## src/rtl/byte_unstrip.sv

```systemverilog
// -----------------------------------------------------------------------------
// byte_unstrip
//   RX-side lane merger, the inverse of the TX byte striper. Lane 0 carries the
//   even words and lane 1 carries the odd words of the original stream. Each lane
//   feeds its own small FIFO. A two-state reader pops lane 0 and then lane 1, in
//   strict alternation, and rebuilds one ordered stream at one word per cycle.
//   If lane 1 stalls for longer than SKEW_MAX cycles, the reader flags a skew
//   error and resynchronises to lane 0. No buffered data is discarded.
//
// Ports
//   clk_2f      in   single clock, rising edge
//   reset_L     in   asynchronous, active-low reset
//   lane_0      in   WIDTH  even word
//   valid_0     in   lane_0 holds a word this cycle
//   lane_1      in   WIDTH  odd word
//   valid_1     in   lane_1 holds a word this cycle
//   data_out    out  WIDTH  merged word, 0 when valid_out=0 (registered)
//   valid_out   out  data_out is a merged word (registered)
//   overflow_0  out  sticky, a lane 0 word was dropped because FIFO 0 was full
//   overflow_1  out  sticky, a lane 1 word was dropped because FIFO 1 was full
//   skew_err    out  sticky, lane 1 exceeded the SKEW_MAX wait
// -----------------------------------------------------------------------------
module byte_unstrip #(
    parameter int WIDTH    = 32,
    parameter int DEPTH    = 4,
    parameter int SKEW_MAX = 8
) (
    input  logic             clk_2f,
    input  logic             reset_L,
    input  logic [WIDTH-1:0] lane_0,
    input  logic             valid_0,
    input  logic [WIDTH-1:0] lane_1,
    input  logic             valid_1,
    output logic [WIDTH-1:0] data_out,
    output logic             valid_out,
    output logic             overflow_0,
    output logic             overflow_1,
    output logic             skew_err
);

    localparam int PTR_W = $clog2(DEPTH);
    localparam int CNT_W = PTR_W + 1;
    localparam int SKW_W = $clog2(SKEW_MAX + 1);
    localparam logic [CNT_W-1:0] FULL_CNT  = CNT_W'(DEPTH);
    localparam logic [SKW_W-1:0] SKEW_LAST = SKW_W'(SKEW_MAX - 1);

    typedef enum logic {WAIT_L0 = 1'b0, WAIT_L1 = 1'b1} state_t;

    logic [WIDTH-1:0] mem0 [DEPTH];
    logic [WIDTH-1:0] mem1 [DEPTH];
    logic [PTR_W-1:0] wr_ptr0, rd_ptr0, wr_ptr1, rd_ptr1;
    logic [CNT_W-1:0] cnt0, cnt1;
    logic [SKW_W-1:0] skew_cnt, skew_cnt_nxt;
    state_t           state, state_nxt;

    logic             pop0, pop1, push0, push1;
    logic             drop0, drop1, skew_hit;
    logic [WIDTH-1:0] dout_nxt;
    logic             vout_nxt;

    // A full FIFO still takes a push when it pops in the same cycle, because
    // the pop decision is made on the pre-edge count.
    assign push0 = valid_0 && ((cnt0 != FULL_CNT) || pop0);
    assign push1 = valid_1 && ((cnt1 != FULL_CNT) || pop1);
    assign drop0 = valid_0 && !push0;
    assign drop1 = valid_1 && !push1;

    // ---- FIFO storage (data only, not reset) ----
    always_ff @(posedge clk_2f) begin
        if (push0) mem0[wr_ptr0] <= lane_0;
        if (push1) mem1[wr_ptr1] <= lane_1;
    end

    // ---- FIFO pointers, counts and overflow flags ----
    always_ff @(posedge clk_2f or negedge reset_L) begin
        if (!reset_L) begin
            wr_ptr0    <= '0;
            rd_ptr0    <= '0;
            wr_ptr1    <= '0;
            rd_ptr1    <= '0;
            cnt0       <= '0;
            cnt1       <= '0;
            overflow_0 <= 1'b0;
            overflow_1 <= 1'b0;
        end else begin
            if (push0) wr_ptr0 <= wr_ptr0 + PTR_W'(1);
            if (pop0)  rd_ptr0 <= rd_ptr0 + PTR_W'(1);
            if (push1) wr_ptr1 <= wr_ptr1 + PTR_W'(1);
            if (pop1)  rd_ptr1 <= rd_ptr1 + PTR_W'(1);
            if (push0 && !pop0)      cnt0 <= cnt0 + CNT_W'(1);
            else if (pop0 && !push0) cnt0 <= cnt0 - CNT_W'(1);
            if (push1 && !pop1)      cnt1 <= cnt1 + CNT_W'(1);
            else if (pop1 && !push1) cnt1 <= cnt1 - CNT_W'(1);
            if (drop0) overflow_0 <= 1'b1;
            if (drop1) overflow_1 <= 1'b1;
        end
    end

    // ---- Reader FSM: next state and output word ----
    always_comb begin
        state_nxt    = state;
        pop0         = 1'b0;
        pop1         = 1'b0;
        dout_nxt     = '0;
        vout_nxt     = 1'b0;
        skew_cnt_nxt = skew_cnt;
        skew_hit     = 1'b0;
        case (state)
            WAIT_L0: begin
                if (cnt0 != '0) begin
                    pop0         = 1'b1;
                    dout_nxt     = mem0[rd_ptr0];
                    vout_nxt     = 1'b1;
                    skew_cnt_nxt = '0;
                    state_nxt    = WAIT_L1;
                end
            end
            WAIT_L1: begin
                if (cnt1 != '0) begin
                    pop1         = 1'b1;
                    dout_nxt     = mem1[rd_ptr1];
                    vout_nxt     = 1'b1;
                    skew_cnt_nxt = '0;
                    state_nxt    = WAIT_L0;
                end else if (skew_cnt == SKEW_LAST) begin
                    // This empty cycle is the SKEW_MAX-th one, so give up on
                    // lane 1 and resync to lane 0. Buffered words are kept.
                    skew_hit     = 1'b1;
                    skew_cnt_nxt = '0;
                    state_nxt    = WAIT_L0;
                end else begin
                    skew_cnt_nxt = skew_cnt + SKW_W'(1);
                end
            end
            default: state_nxt = WAIT_L0;
        endcase
    end

    // ---- Reader FSM: registered state and outputs ----
    always_ff @(posedge clk_2f or negedge reset_L) begin
        if (!reset_L) begin
            state     <= WAIT_L0;
            skew_cnt  <= '0;
            data_out  <= '0;
            valid_out <= 1'b0;
            skew_err  <= 1'b0;
        end else begin
            state     <= state_nxt;
            skew_cnt  <= skew_cnt_nxt;
            data_out  <= dout_nxt;
            valid_out <= vout_nxt;
            if (skew_hit) skew_err <= 1'b1;
        end
    end

endmodule

```

## config.mk

```make
export PLATFORM = asap7
export DESIGN_NAME = byte_unstrip
export DESIGN_NICKNAME = d
export VERILOG_FILES = /design/src/rtl/byte_unstrip.sv
export SDC_FILE = /design/constraint.sdc
export NUM_CORES = 1
export LEC_CHECK = 0
export BUFFER_PORTS_ARGS = -buffer_cell BUFx2_ASAP7_75t_R
export CORE_MARGIN = 1
export CORE_UTILIZATION = 35
export CORNER = TC
export DETAILED_ROUTE_END_ITERATION = 16
export PLACE_DENSITY = 0.65
export SLEW_MARGIN = 15
export SYNTH_ARGS = -nofsm -noshare
export SYNTH_HDL_FRONTEND = slang
export SYNTH_SLANG_ARGS = --single-unit
```

## constraint.sdc

```tcl
# times in ps, capacitances in fF
create_clock -name clk_2f -period 286 [get_ports clk_2f]
set_clock_uncertainty 20 [all_clocks]
set_input_delay 57.2 -clock clk_2f [delete_from_list [all_inputs] [get_ports clk_2f]]
set_output_delay 57.2 -clock clk_2f [all_outputs]
set_load 3 [all_outputs]
```

# Word-level counts from Yosys, hierarchy flattened
# Memories as Yosys holds them, arrays and structs flattened.
# Cells that the tools add are included.
[op_classes] addsub=9 n_mul=0 div=0 order_cmp=0 eq_ne=4 shift=0 mux=26 n_bitwise=1 reduce_logical=18
[ops] op="$mux 32" count=2
[ops] op="$pmux 32 s2" count=1
[ops] op="$mux 1" count=13
[ops] op="$mux 3" count=4
[ops] op="$mux 4" count=3
[ops] op="$add 2x1->2 const B" count=4
[ops] op="$logic_and 1x1->1" count=8
[ops] op="$pmux 4 s2" count=1
[ops] op="$add 3x1->3 const B" count=2
[ops] op="$ne 3x3->1 const B" count=2
[ops] op="$reduce_bool 3->1" count=2
[ops] op="$sub 3x1->3 const B" count=2
[ops] op="$add 4x1->4 const B" count=1
[ops] op="$eq 4x3->1 const B" count=1
[ops] op="$logic_not 1->1" count=4
[ops] op="$pmux 1 s2" count=2
[ops] op="$reduce_bool 2->1" count=2
[ops] op="$logic_or 1x1->1" count=2
[ops] op="$ne 2x2->1 const B" count=1
[ops] op="$not 1->1" count=1
[word_totals] reg_bits=55 latch_bits=0 ramBits=256 romBits=0 inputBits=68 output_inout_bits=36 word_cells=73 n_memories=2
[memory_table] name="mem0" words=4 width=32 rd=1 rd_ports_with_merged_regs=0 wr=1 line="49" source="logic [WIDTH-1:0] mem0 [DEPTH];"
[memory_table] name="mem1" words=4 width=32 rd=1 rd_ports_with_merged_regs=0 wr=1 line="50" source="logic [WIDTH-1:0] mem1 [DEPTH];"

# Longest topological paths before layout
# Gate-level depths: netlist (run 1).
[depth] word_depth=9 mapped_depth=7 ltp_nobuf=4

# Worst setup path before layout (run 1)
# No wires, ideal clock.
[synth_timing] path_type="register to register" from="register state" to="memory mem1[3][22]" setup_time_ps=17.5 t_arrival_ps=231.0 required_time_ps=248.5 path_slack_ps=17.6 path_stages_with_launch=6 path_buffers=2 period_less_slack_ps=268.4 cell_sequence="DFFASRHQNx1 > BUFx2 > AND4x2 > BUFx2 > OR3x1 > OA21x2"
[synth_via] elab_chain_cells=5
[synth_lines] item="start, declared" line="54" source="state_t state, state_nxt;"
[synth_lines] item="start signal, assigned" line="148" source="state <= state_nxt;"
[synth_lines] item="$mux 1" line="108" source="case (state)"
[synth_lines] item="$logic_or 1x1->1" line="64" source="assign push1 = valid_1 && ((cnt1 != FULL_CNT) || pop1);"
[synth_lines] item="$logic_and 1x1->1" line="64"
[synth_lines] item="$mux 1" line="71" source="if (push1) mem1[wr_ptr1] <= lane_1;"
[synth_lines] item="$mux 1 (implied by the code)" line="71"
[synth_lines] item="end, declared" line="50"
# No other way between the ends.

# Worst setup path after layout (run 1)
[layout_timing] from="register cnt1[2]" to="memory mem1[1][28]"
[layout_via] elab_chain_cells=7 word_cells_on_any_way=8 classes_between="eq/ne: 1; mux: 4; reduce/logical: 3"
[layout_lines] item="start, declared" line="52" source="logic [CNT_W-1:0] cnt0, cnt1;"
[layout_lines] item="start signal, assigned" line="92" source="if (push1 && !pop1) cnt1 <= cnt1 + CNT_W'(1);"
[layout_lines] item="start signal, assigned" line="93" source="else if (pop1 && !push1) cnt1 <= cnt1 - CNT_W'(1);"
[layout_lines] item="$reduce_bool 3->1" line="119" source="if (cnt1 != '0) begin"
[layout_lines] item="$mux 1" line="119"
[layout_lines] item="$mux 1" line="108"
[layout_lines] item="$logic_or 1x1->1 (*)" line="64"
[layout_lines] item="$logic_and 1x1->1 (*)" line="64"
[layout_lines] item="$mux 1 (*)" line="71"
[layout_lines] item="$mux 1 (implied by the code) (*)" line="71"
# Every way passes the cells marked *; elsewhere a longest branch is shown, timed or not.

==> impl_metrics.json, run 1 <==
{
  "outcome": "complete, no violations",
  "fin_setup_tns_ps": 0,
  "yosys_warnings": 1,
  "yosysUniqueCellTypes": 35,
  "clock_latency_ps": 90,
  "fin_crit_sh": 0.9849,
  "grt_pass1_wl_um": 7186,
  "die_y_um": 26.26,
  "report.final.slew_viol_count": 0,
  "cpPeakStageDelay_ps": 66,
  "dpl_cell_area_sq_um": 220.0,
  "critPathSlowestCell": "DFFASRHQNx1",
  "grt_util_all_layers": 0.08026,
  "cts_buffers": 18,
  "tightest_slew_ps": 88.95,
  "ys_ff_latch": 311,
  "yosys.area.top_type_share": 0.3622,
  "grt_max_degree": 77,
  "relSlewSlack": 0.7220,
  "clock-sinks": 311,
  "gp_congestion": 0.5573,
  "ir_drop_uv": 7474,
  "rsz0062_at_grt": "yes",
  "utilization": 0.4133,
  "start_kind": "flop",
  "hold_viol_final": 0,
  "clockRootBuffer": "BUFx8",
  "period_needed_ps": 281.7,
  "dr.pass1.iters": 4,
  "overflow": 0,
  "dp_slack_ps": -11.01,
  "die_area_sq_um": 689.8,
  "diodes": 0,
  "synth_flop_cell": "DFFHQNx1",
  "crit_fanout": 10,
  "fin_ws_ps": 4.328,
  "synthCells": 1595,
  "port_buffers": 103,
  "required_ps": 337,
  "cap_violations": 0,
  "seq_area_frac_synth": 0.4634,
  "crit_chain": "BUFx3 -> OR3x1 -> BUFx6f -> BUFx6f -> NAND2x2 -> BUFx6f -> AO21x1",
  "synth_top_area_cell": "DFFHQNx1",
  "ant_nets": 0,
  "row_count": 89,
  "cp_num_buf_inv": 4,
  "setup_viol": 0,
  "finalWirelength_um": 4791,
  "synthTopCellsByCount": "DFFHQNx1 (256), AO21x1 (218), INVx1 (212)",
  "worstHoldPathType": "primary input to flop",
  "htree_num_levels": 1,
  "final_area_sq_um": 240.2,
  "cts_buffer_depth": 3,
  "avgSynthCellArea_sq_um": 0.1292,
  "cpLargestDelayFamily": "buffers and inverters",
  "first_global_vias": 13350,
  "async_reset_ff_frac": 0.1768,
  "drcViolationCount": 0,
  "leakage_nw": 201.1,
  "syn_area_sq_um": 206.1,
  "critical_path_class": "flop to flop",
  "crit_top_cell": "BUFx6f",
  "endpoint_kind": "flop",
  "die_w_um": 26.26,
  "core_sq_um": 581.3,
  "vias_per_cell": 7.206,
  "power.total_mw": 7.129,
  "cp_data_arrival_time_ps": 333,
  "power_density_mw_per_mm2": 29670,
  "io_pins": 104,
  "yosysMostFrequentCell": "DFFHQNx1",
  "drtIter0Drc": 325,
  "start_util": 0.3545,
  "hpwl_um": 3219,
  "wl_per_cell_um": 2.311,
  "via_count": 14940,
  "yosys-top-cells-area": "DFFHQNx1 (36%), DFFASRHQNx1 (10%), AO21x1 (9.3%), OA21x2 (6.0%), OA211x2 (5.7%)",
  "synthToLayoutAreaGrowth_pct": 16.58,
  "cts_tree": "done",
  "nNetsFinal": 1951,
  "clkTransAtPathRegs_ps": 19,
  "drive_gt1_frac": 0.3493,
  "max_freq_mhz": 3550
}
[logic make-up (layout without fill, tap and decap cells)]
kind of cell / Yosys count / count (layout) / synth area share
AOI/OAI and AO/OA: 485 / 485 / 0.2371
xor gates and xnor gates: 9 / 9 / 0.007004
buffers and inverters: 336 / 582 / 0.09778
DFF: 311 / 311 / 0.4634
other: 1 / 55 / 0.0002123
and+or+nand+nor: 453 / 453 / 0.1945
[flip-flops by register name (all words and copies together) (netlist names), 3 cells and up]
signal	count
cnt0	3
skew_cnt	4
mem0	128
cnt1	3
mem1	128
data_out	32
[worst paths after layout]
| kind | from | endpoint | slack (ps) | cells after the start |
|---|---|---|---|---|
| worst min register to register | overflow_1 | overflow_1 | 36 | 1 |
| min in group asynchronous | reset_L | rd_ptr1[1] | 3 | 4 |
| worst max register to register | cnt1[2] | mem1[1][28] | 4 | 7 |
| worst max-delay path | cnt1[2] | mem1[1][28] | 4 | 7 |
| worst min-delay path | lane_1[11] | mem1[2][11] | 3 | 4 |
| max in group asynchronous | reset_L | data_out[18] | 207 | 4 |
[what timing repair did]
| action | CTS | global route |
|---|---|---|
| hold buffers | 140 | 7 |
| gates cloned | 0 | 3 |
| setup buffers | 0 | 7 |
| pin swaps | 0 | 5 |
| gates resized for setup | 2 | 19 |
| endpoints found under the setup margin | 11 | 64 |
| endpoints found under the hold margin | 284 | 8 |
[metrics by stage]
step,std cells,hold WS (ps)
global placement,1884,35.25
floorplan,1649,16.04
global route,2073,-0.04757
finish,2073,2.551
CTS,2056,0.01769
detailed placement,1884,36.15
[placed cells by master (no fill, tap or decap), types with 4 or more instances in the layout]
master and count:
OA21x2 121, INVx1 210, AND3x1 98, AOI21x1 11, AO21x1 218, AND2x2 10
DFFASRHQNx1 55, BUFx10 5, OR2x2 28, NAND2x2 12, OA211x2 101, AO32x1 12
DFFHQNx1 256, OAI21x1 15, XNOR2x2 9, BUFx3 43, NAND2x1 110, BUFx2 253
BUFx6f 37, NOR2x1 104, BUFx16f 17, OR3x1 79, INVx3 4, TIEHIx1 55
[layer usage]
metal / wire [um] / vias to the layer above / share of wire / track usage
M5: 113 / 0 / 0.024 / 0.01549
M3: 2308 / 852 / 0.48 / 0.1614
M2: 1947 / 8214 / 0.41 / 0.1979
M4: 421 / 81 / 0.088 / 0.01472
M7: 0 / - / 0 / 0
M1: - / 5792 / - / -
M6: 0 / 0 / 0 / 0
[where the power goes]
group,switching (mW),internal [mW]
clock network,0.459,0.523
registers,0.362,2.41
logic,1.63,1.75
[worst min-delay path, stage by stage]
cell and delay, ps:
BUFx2 16, BUFx2 20, AND3x1 15, AO21x1 18
[area by class of cell]
| type | count | area (sq um) |
|---|---|---|
| fill | 2837 | 341.1 |
| sequential | 311 | 95.50 |
| multi-input combinational | 947 | 91.13 |
| timing repair buffer | 337 | 29.22 |
| inverter | 213 | 9.360 |
| clock buffer | 27 | 7.042 |
| tap | 178 | 5.190 |
| tie | 55 | 2.406 |
| clock inverter | 5 | 0.4082 |
(Power assumes the default switching activity.)
==> inputs of run 2 (changes only) <==
--- a/config.mk
+++ b/config.mk
@@ -6,6 +6,7 @@
 export NUM_CORES = 1
 export LEC_CHECK = 0
 export BUFFER_PORTS_ARGS = -buffer_cell BUFx2_ASAP7_75t_R
+export CORE_ASPECT_RATIO = 0.9
 export CORE_MARGIN = 1
 export CORE_UTILIZATION = 35
 export CORNER = TC
==> run 2 against run 1 <==
  * The flow now finishes with violations (negative setup slack)
  * Sequential cell count stayed put
  * Via count is 0.54% lower
  * Global-route usage is 0.21 points higher
  * Total power is 1.0% lower
  * Die area hardly changed
  * Combinational power is 2% lower
  * Final cell count is 1.4% higher
  * Largest cell class unchanged
  * Largest power group unchanged
  * Sequential power hardly changed
  * Critical path depth is 2 lower
==> impl_metrics.json, run 2 (synthesis gave the netlist of run 1 again) <==
{
  "reg2reg_to": "data_out[15]",
  "mostFrequentLayoutCells": "DFFHQNx1 (256), BUFx2 (253), AO21x1 (218)",
  "fillerInstances": 2890,
  "hp-start": "lane_1[18]",
  "tightest_slew_ps": 116.4,
  "cap_violations": 0,
  "max_freq_mhz": 3424,
  "dp_slack_ps": 3.198,
  "worstSetupStartpoint": "rd_ptr0[0]",
  "critical_path_class": "flop to flop",
  "report.final.slew_viol_count": 0,
  "synthToLayoutAreaGrowth_pct": 16.34,
  "reg2reg_slack_ps": -6,
  "outcome": "finished with violations",
  "io_pins": 104,
  "clockRootBuffer": "BUFx8",
  "cp_num_buf_inv": 1,
  "crit_cells": 5,
  "grt_max_degree": 67,
  "port_buffers": 103,
  "critPathSlowestCell": "DFFASRHQNx1",
  "utilization": 0.4139,
  "grt_util_all_layers": 0.08239,
  "clkTransAtPathRegs_ps": 18,
  "hold_viol_final": 0,
  "clock_latency_ps": 90,
  "dp_cells": 1920,
  "die_y_um": 25.02,
  "reg_top3": "mem0 x128, mem1 x128, data_out x32",
  "core_sq_um": 579.3,
  "crit_fanout": 61,
  "dpl_cell_area_sq_um": 220.6,
  "via_count": 14860,
  "cts_buffer_depth": 3,
  "stdcell_count": 2103,
  "finalWirelength_um": 4790,
  "drive_gt1_frac": 0.3436,
  "cpLargestDelayFamily": "flip-flops",
  "htree_num_levels": 1,
  "layout_commonest_cell": "DFFHQNx1",
  "hpwl_um": 3276,
  "cts_buffers": 18,
  "wl_m4_um": 434,
  "overflow": 0,
  "start_util": 0.3557,
  "drtIter0Drc": 354,
  "leakage_nw": 197.3,
  "period_needed_ps": 292.0,
  "grt_pass1_wl_um": 7289,
  "start_kind": "flop",
  "crit_chain": "BUFx10 -> NAND2x1 -> OA211x2 -> OA21x2 -> OR2x2",
  "vias_per_cell": 7.065,
  "cp_data_arrival_time_ps": 338,
  "die_area_sq_um": 689.9,
  "wl_per_cell_um": 2.278,
  "final_area_sq_um": 239.8,
  "dr.pass1.iters": 4,
  "die_w_um": 27.58,
  "m2Wirelength_um": 1989,
  "min_to": "mem1[2][18]",
  "relSlewSlack": 0.6361,
  "ant_nets": 0,
  "first_global_vias": 13620,
  "cpPeakStageDelay_ps": 70,
  "gp_congestion": 0.5495,
  "fin_setup_tns_ps": -6.025,
  "wl_m3_um": 2256,
  "violations": "negative setup slack",
  "ir_drop_uv": 10130,
  "fin_ws_ps": -6.025,
  "fin_crit_sh": 1.021,
  "clock-sinks": 311,
  "r2r_cells": 5,
  "row_count": 84,
  "cts_tree": "done",
  "required_ps": 332,
  "whs_path_depth": 4,
  "power_density_mw_per_mm2": 29430,
  "setup_viol": 1,
  "nNetsFinal": 1948,
  "r2r_start": "rd_ptr0[0]",
  "rsz0062_at_grt": "yes",
  "endpoint_kind": "flop",
  "diodes": 0,
  "drcViolationCount": 0,
  "worstHoldPathType": "primary input to flop"
}
run 2: final cells by class:
cell class                      count  area [sq um]  area share
Clock buffer                       27         6.809     0.02840
Tie cell                           55         2.406     0.01003
Sequential cell                   311         95.50      0.3983
Inverter                          213         9.346     0.03898
Timing Repair Buffer              334         28.08      0.1171
Tap cell                          211         6.153     0.02566
Multi-Input combinational cell    947         90.75      0.3785
Clock inverter                      5        0.7144    0.002980
run 2: worst register-to-register path, stage delays in order (launching register included):
cell and delay (ps):
DFFASRHQNx1 70, BUFx10 40, NAND2x1 64, OA211x2 31
OA21x2 25, OR2x2 19
run 2: layer usage:
| metal | GRT usage | share of wire | vias up |
|---|---|---|---|
| M5 | 0.01226 | 0.023 | 0 |
| M1 | - | - | 5786 |
| M2 | 0.2068 | 0.42 | 8238 |
| M6 | 0 | 0 | 0 |
| M4 | 0.01642 | 0.091 | 75 |
| M7 | 0 | 0 | - |
| M3 | 0.1643 | 0.47 | 759 |
run 2: power breakdown:
| group | leakage (nW) | switching [mW] | internal (mW) |
|---|---|---|---|
| Combinational | 118 | 1.60 | 1.71 |
| Clock | 11.1 | 0.465 | 0.504 |
| Sequential | 67.8 | 0.365 | 2.41 |
run 2: repair_timing:
action / CTS / global route
pin swaps: 0 / 7
resized for setup: 3 / 9
endpoints found under the hold margin: 274 / 2
setup endpoints to repair: 12 / 67
cloned: 0 / 0
hold buffers: 147 / 2
setup buffers: 0 / 2
run 2: worst max path at each step:
stage	end	slack (ps)
floorplan	mem1[3][22]	18
global placement	mem1[2][30]	6
detailed placement	mem1[2][28]	3
CTS	mem1[3][18]	3
global route	mem0[3][23]	-5
finish	data_out[15]	-6
run 2: metrics by stage:
stage / total power, mW / hold slack (ps)
3_3_place_gp: 6.021 / 35.96
5_1_grt: 7.285 / 0.3223
2_1_floorplan: 5.547 / 16.04
3_5_place_dp: 6.049 / 35.59
4_1_cts: 7.043 / 0.03428
6_report: 7.055 / 2.188
==> inputs of run 3 (changes only) <==
--- a/config.mk
+++ b/config.mk
@@ -5,13 +5,13 @@
 export SDC_FILE = /design/constraint.sdc
 export NUM_CORES = 1
 export LEC_CHECK = 0
-export BUFFER_PORTS_ARGS = -buffer_cell BUFx2_ASAP7_75t_R
 export CORE_ASPECT_RATIO = 0.9
 export CORE_MARGIN = 1
 export CORE_UTILIZATION = 35
 export CORNER = TC
 export DETAILED_ROUTE_END_ITERATION = 16
-export PLACE_DENSITY = 0.65
+export DONT_BUFFER_PORTS = 1
+export PLACE_DENSITY = 0.63
 export SLEW_MARGIN = 15
 export SYNTH_ARGS = -nofsm -noshare
 export SYNTH_HDL_FRONTEND = slang
==> run 3 against run 2 <==
  * Routed wire length rose by 0.73%
  * Largest power group unchanged
  * Final area rose by 0.38%
  * Via count fell by 0.28%
  * Worst hold slack improved by 0.64 ps
  * Maximum frequency rose by 2.0%
  * The run still ends with negative setup slack unresolved
  * Register-to-register slack improved by 6 ps
  * Utilization rose by 0.16 points
  * Total power rose by 1.2%
  * Global-route usage fell by 0.085 points
  * Critical path type unchanged
  * Count of clock-buffer cells in the layout fell by 2
  * Sequential cell count did not move
  * Largest cell class unchanged
==> impl_metrics.json, run 3 (synthesis gave the netlist of run 1 again) <==
{
  "outcome": "finished with violations",
  "violations": "negative setup slack",
  "port_buffers": 0,
  "synthToLayoutAreaGrowth_pct": 16.78,
  "whs_ps": 2.830,
  "start_kind": "flop",
  "clockRootBuffer": "BUFx8",
  "tightest_slew_ps": 130.5,
  "clkTransAtPathRegs_ps": 17,
  "period_needed_ps": 286.4,
  "mostFrequentLayoutCells": "DFFHQNx1 (256), BUFx2 (244), AO21x1 (218)",
  "diodes": 0,
  "hold_viol_final": 0,
  "core_sq_um": 579.3,
  "required_ps": 345,
  "cts_buffer_depth": 3,
  "worstHoldPathType": "primary input to flop",
  "wl_per_cell_um": 2.292,
  "cts_tree": "done",
  "io_pins": 104,
  "gp_congestion": 0.5574,
  "cts_buffers": 18,
  "hpwl_um": 3255,
  "drtIter0Drc": 334,
  "grt_util_all_layers": 0.08154,
  "stdcell_count": 2105,
  "via_count": 14820,
  "setup_viol": 2,
  "ir_drop_uv": 6829,
  "vias_per_cell": 7.039,
  "relSlewSlack": 0.5920,
  "nNetsFinal": 1950,
  "cp_data_arrival_time_ps": 345,
  "layout_commonest_cell": "DFFHQNx1",
  "fin_ws_ps": -0.3846,
  "dr.pass1.iters": 4,
  "drive_gt1_frac": 0.3432,
  "reg_top3": "mem0 x128, mem1 x128, data_out x32",
  "critical_path_class": "flop to flop",
  "leakage_nw": 199.6,
  "power.total_mw": 7.141,
  "fin_setup_tns_ps": -0.7052,
  "power_density_mw_per_mm2": 29670,
  "grt_max_degree": 69,
  "fin_crit_sh": 1.001,
  "crit_fanout": 24,
  "grt_pass1_wl_um": 7207,
  "htree_num_levels": 1,
  "clock-sinks": 311,
  "first_global_vias": 13470,
  "overflow": 0,
  "die_y_um": 25.02,
  "ant_nets": 0,
  "start_util": 0.3557,
  "die_w_um": 27.58,
  "dp_cells": 1823,
  "max_freq_mhz": 3492,
  "die_area_sq_um": 689.9,
  "drcViolationCount": 0,
  "cap_violations": 0,
  "endpoint_kind": "flop",
  "finalWirelength_um": 4825,
  "utilization": 0.4154,
  "clock_latency_ps": 89,
  "row_count": 84,
  "report.final.slew_viol_count": 0
}
[run 3: through the flow]
stage          setup slack (ps)  cell area, sq um
3_5_place_dp              8.474             214.2
2_1_floorplan             17.56             208.4
4_1_cts                  0.3972             239.0
5_1_grt                -0.01021             240.7
6_report                -0.3846             240.7
3_3_place_gp              9.798             214.2
[run 3: critical path, cell delays in order (launching register included)]
cell and delay (ps):
DFFASRHQNx1 62, BUFx3 34, AND4x2 59, NOR2x2 22, BUFx6f 29, OA21x2 34
[run 3: path summary, 6_finish.rpt]
check	slack, ps	depth (start not counted)	start	to
setup / recovery	-0.4	5	cnt1[0]	mem1[3][26]
hold / removal	3	4	lane_1[20]	mem1[2][20]
setup reg to reg	-0.4	5	cnt1[0]	mem1[3][26]
hold reg to reg	35	1	skew_cnt[3]	skew_cnt[3]
max in group asynchronous	174	5	reset_L	data_out[26]
min in group asynchronous	15	5	reset_L	wr_ptr1[1]
[run 3: per-layer routing]
metal | wire, um | vias up | track usage
M5 | 92 | 0 | 0.01103
M3 | 2354 | 772 | 0.1689
M7 | 0 | - | 0
M6 | 0 | 0 | 0
M1 | - | 5793 | -
M2 | 1968 | 8170 | 0.1989
M4 | 410 | 82 | 0.01536
[run 3: cell type report]
class / instances / area, sq um
clock buffer: 25 / 6.546
clock inverter: 7 / 0.9040
fill: 2923 / 338.6
inverter: 213 / 9.346
multi-input combinational: 948 / 90.75
sequential: 311 / 95.50
tap: 211 / 6.153
tie: 55 / 2.406
timing repair buffer: 335 / 29.06
[run 3: report_power, final]
group / internal [mW] / switching (mW)
logic: 1.79 / 1.62
clock network: 0.492 / 0.473
registers: 2.41 / 0.359
total: 4.68 / 2.46
[run 3: timing repair]
item / 4_1_cts / 5_1_grt
endpoints found under the hold margin: 321 / 11
hold buffers: 235 / 10
endpoints found under the setup margin: 0 / 92
setup buffers: 0 / 3
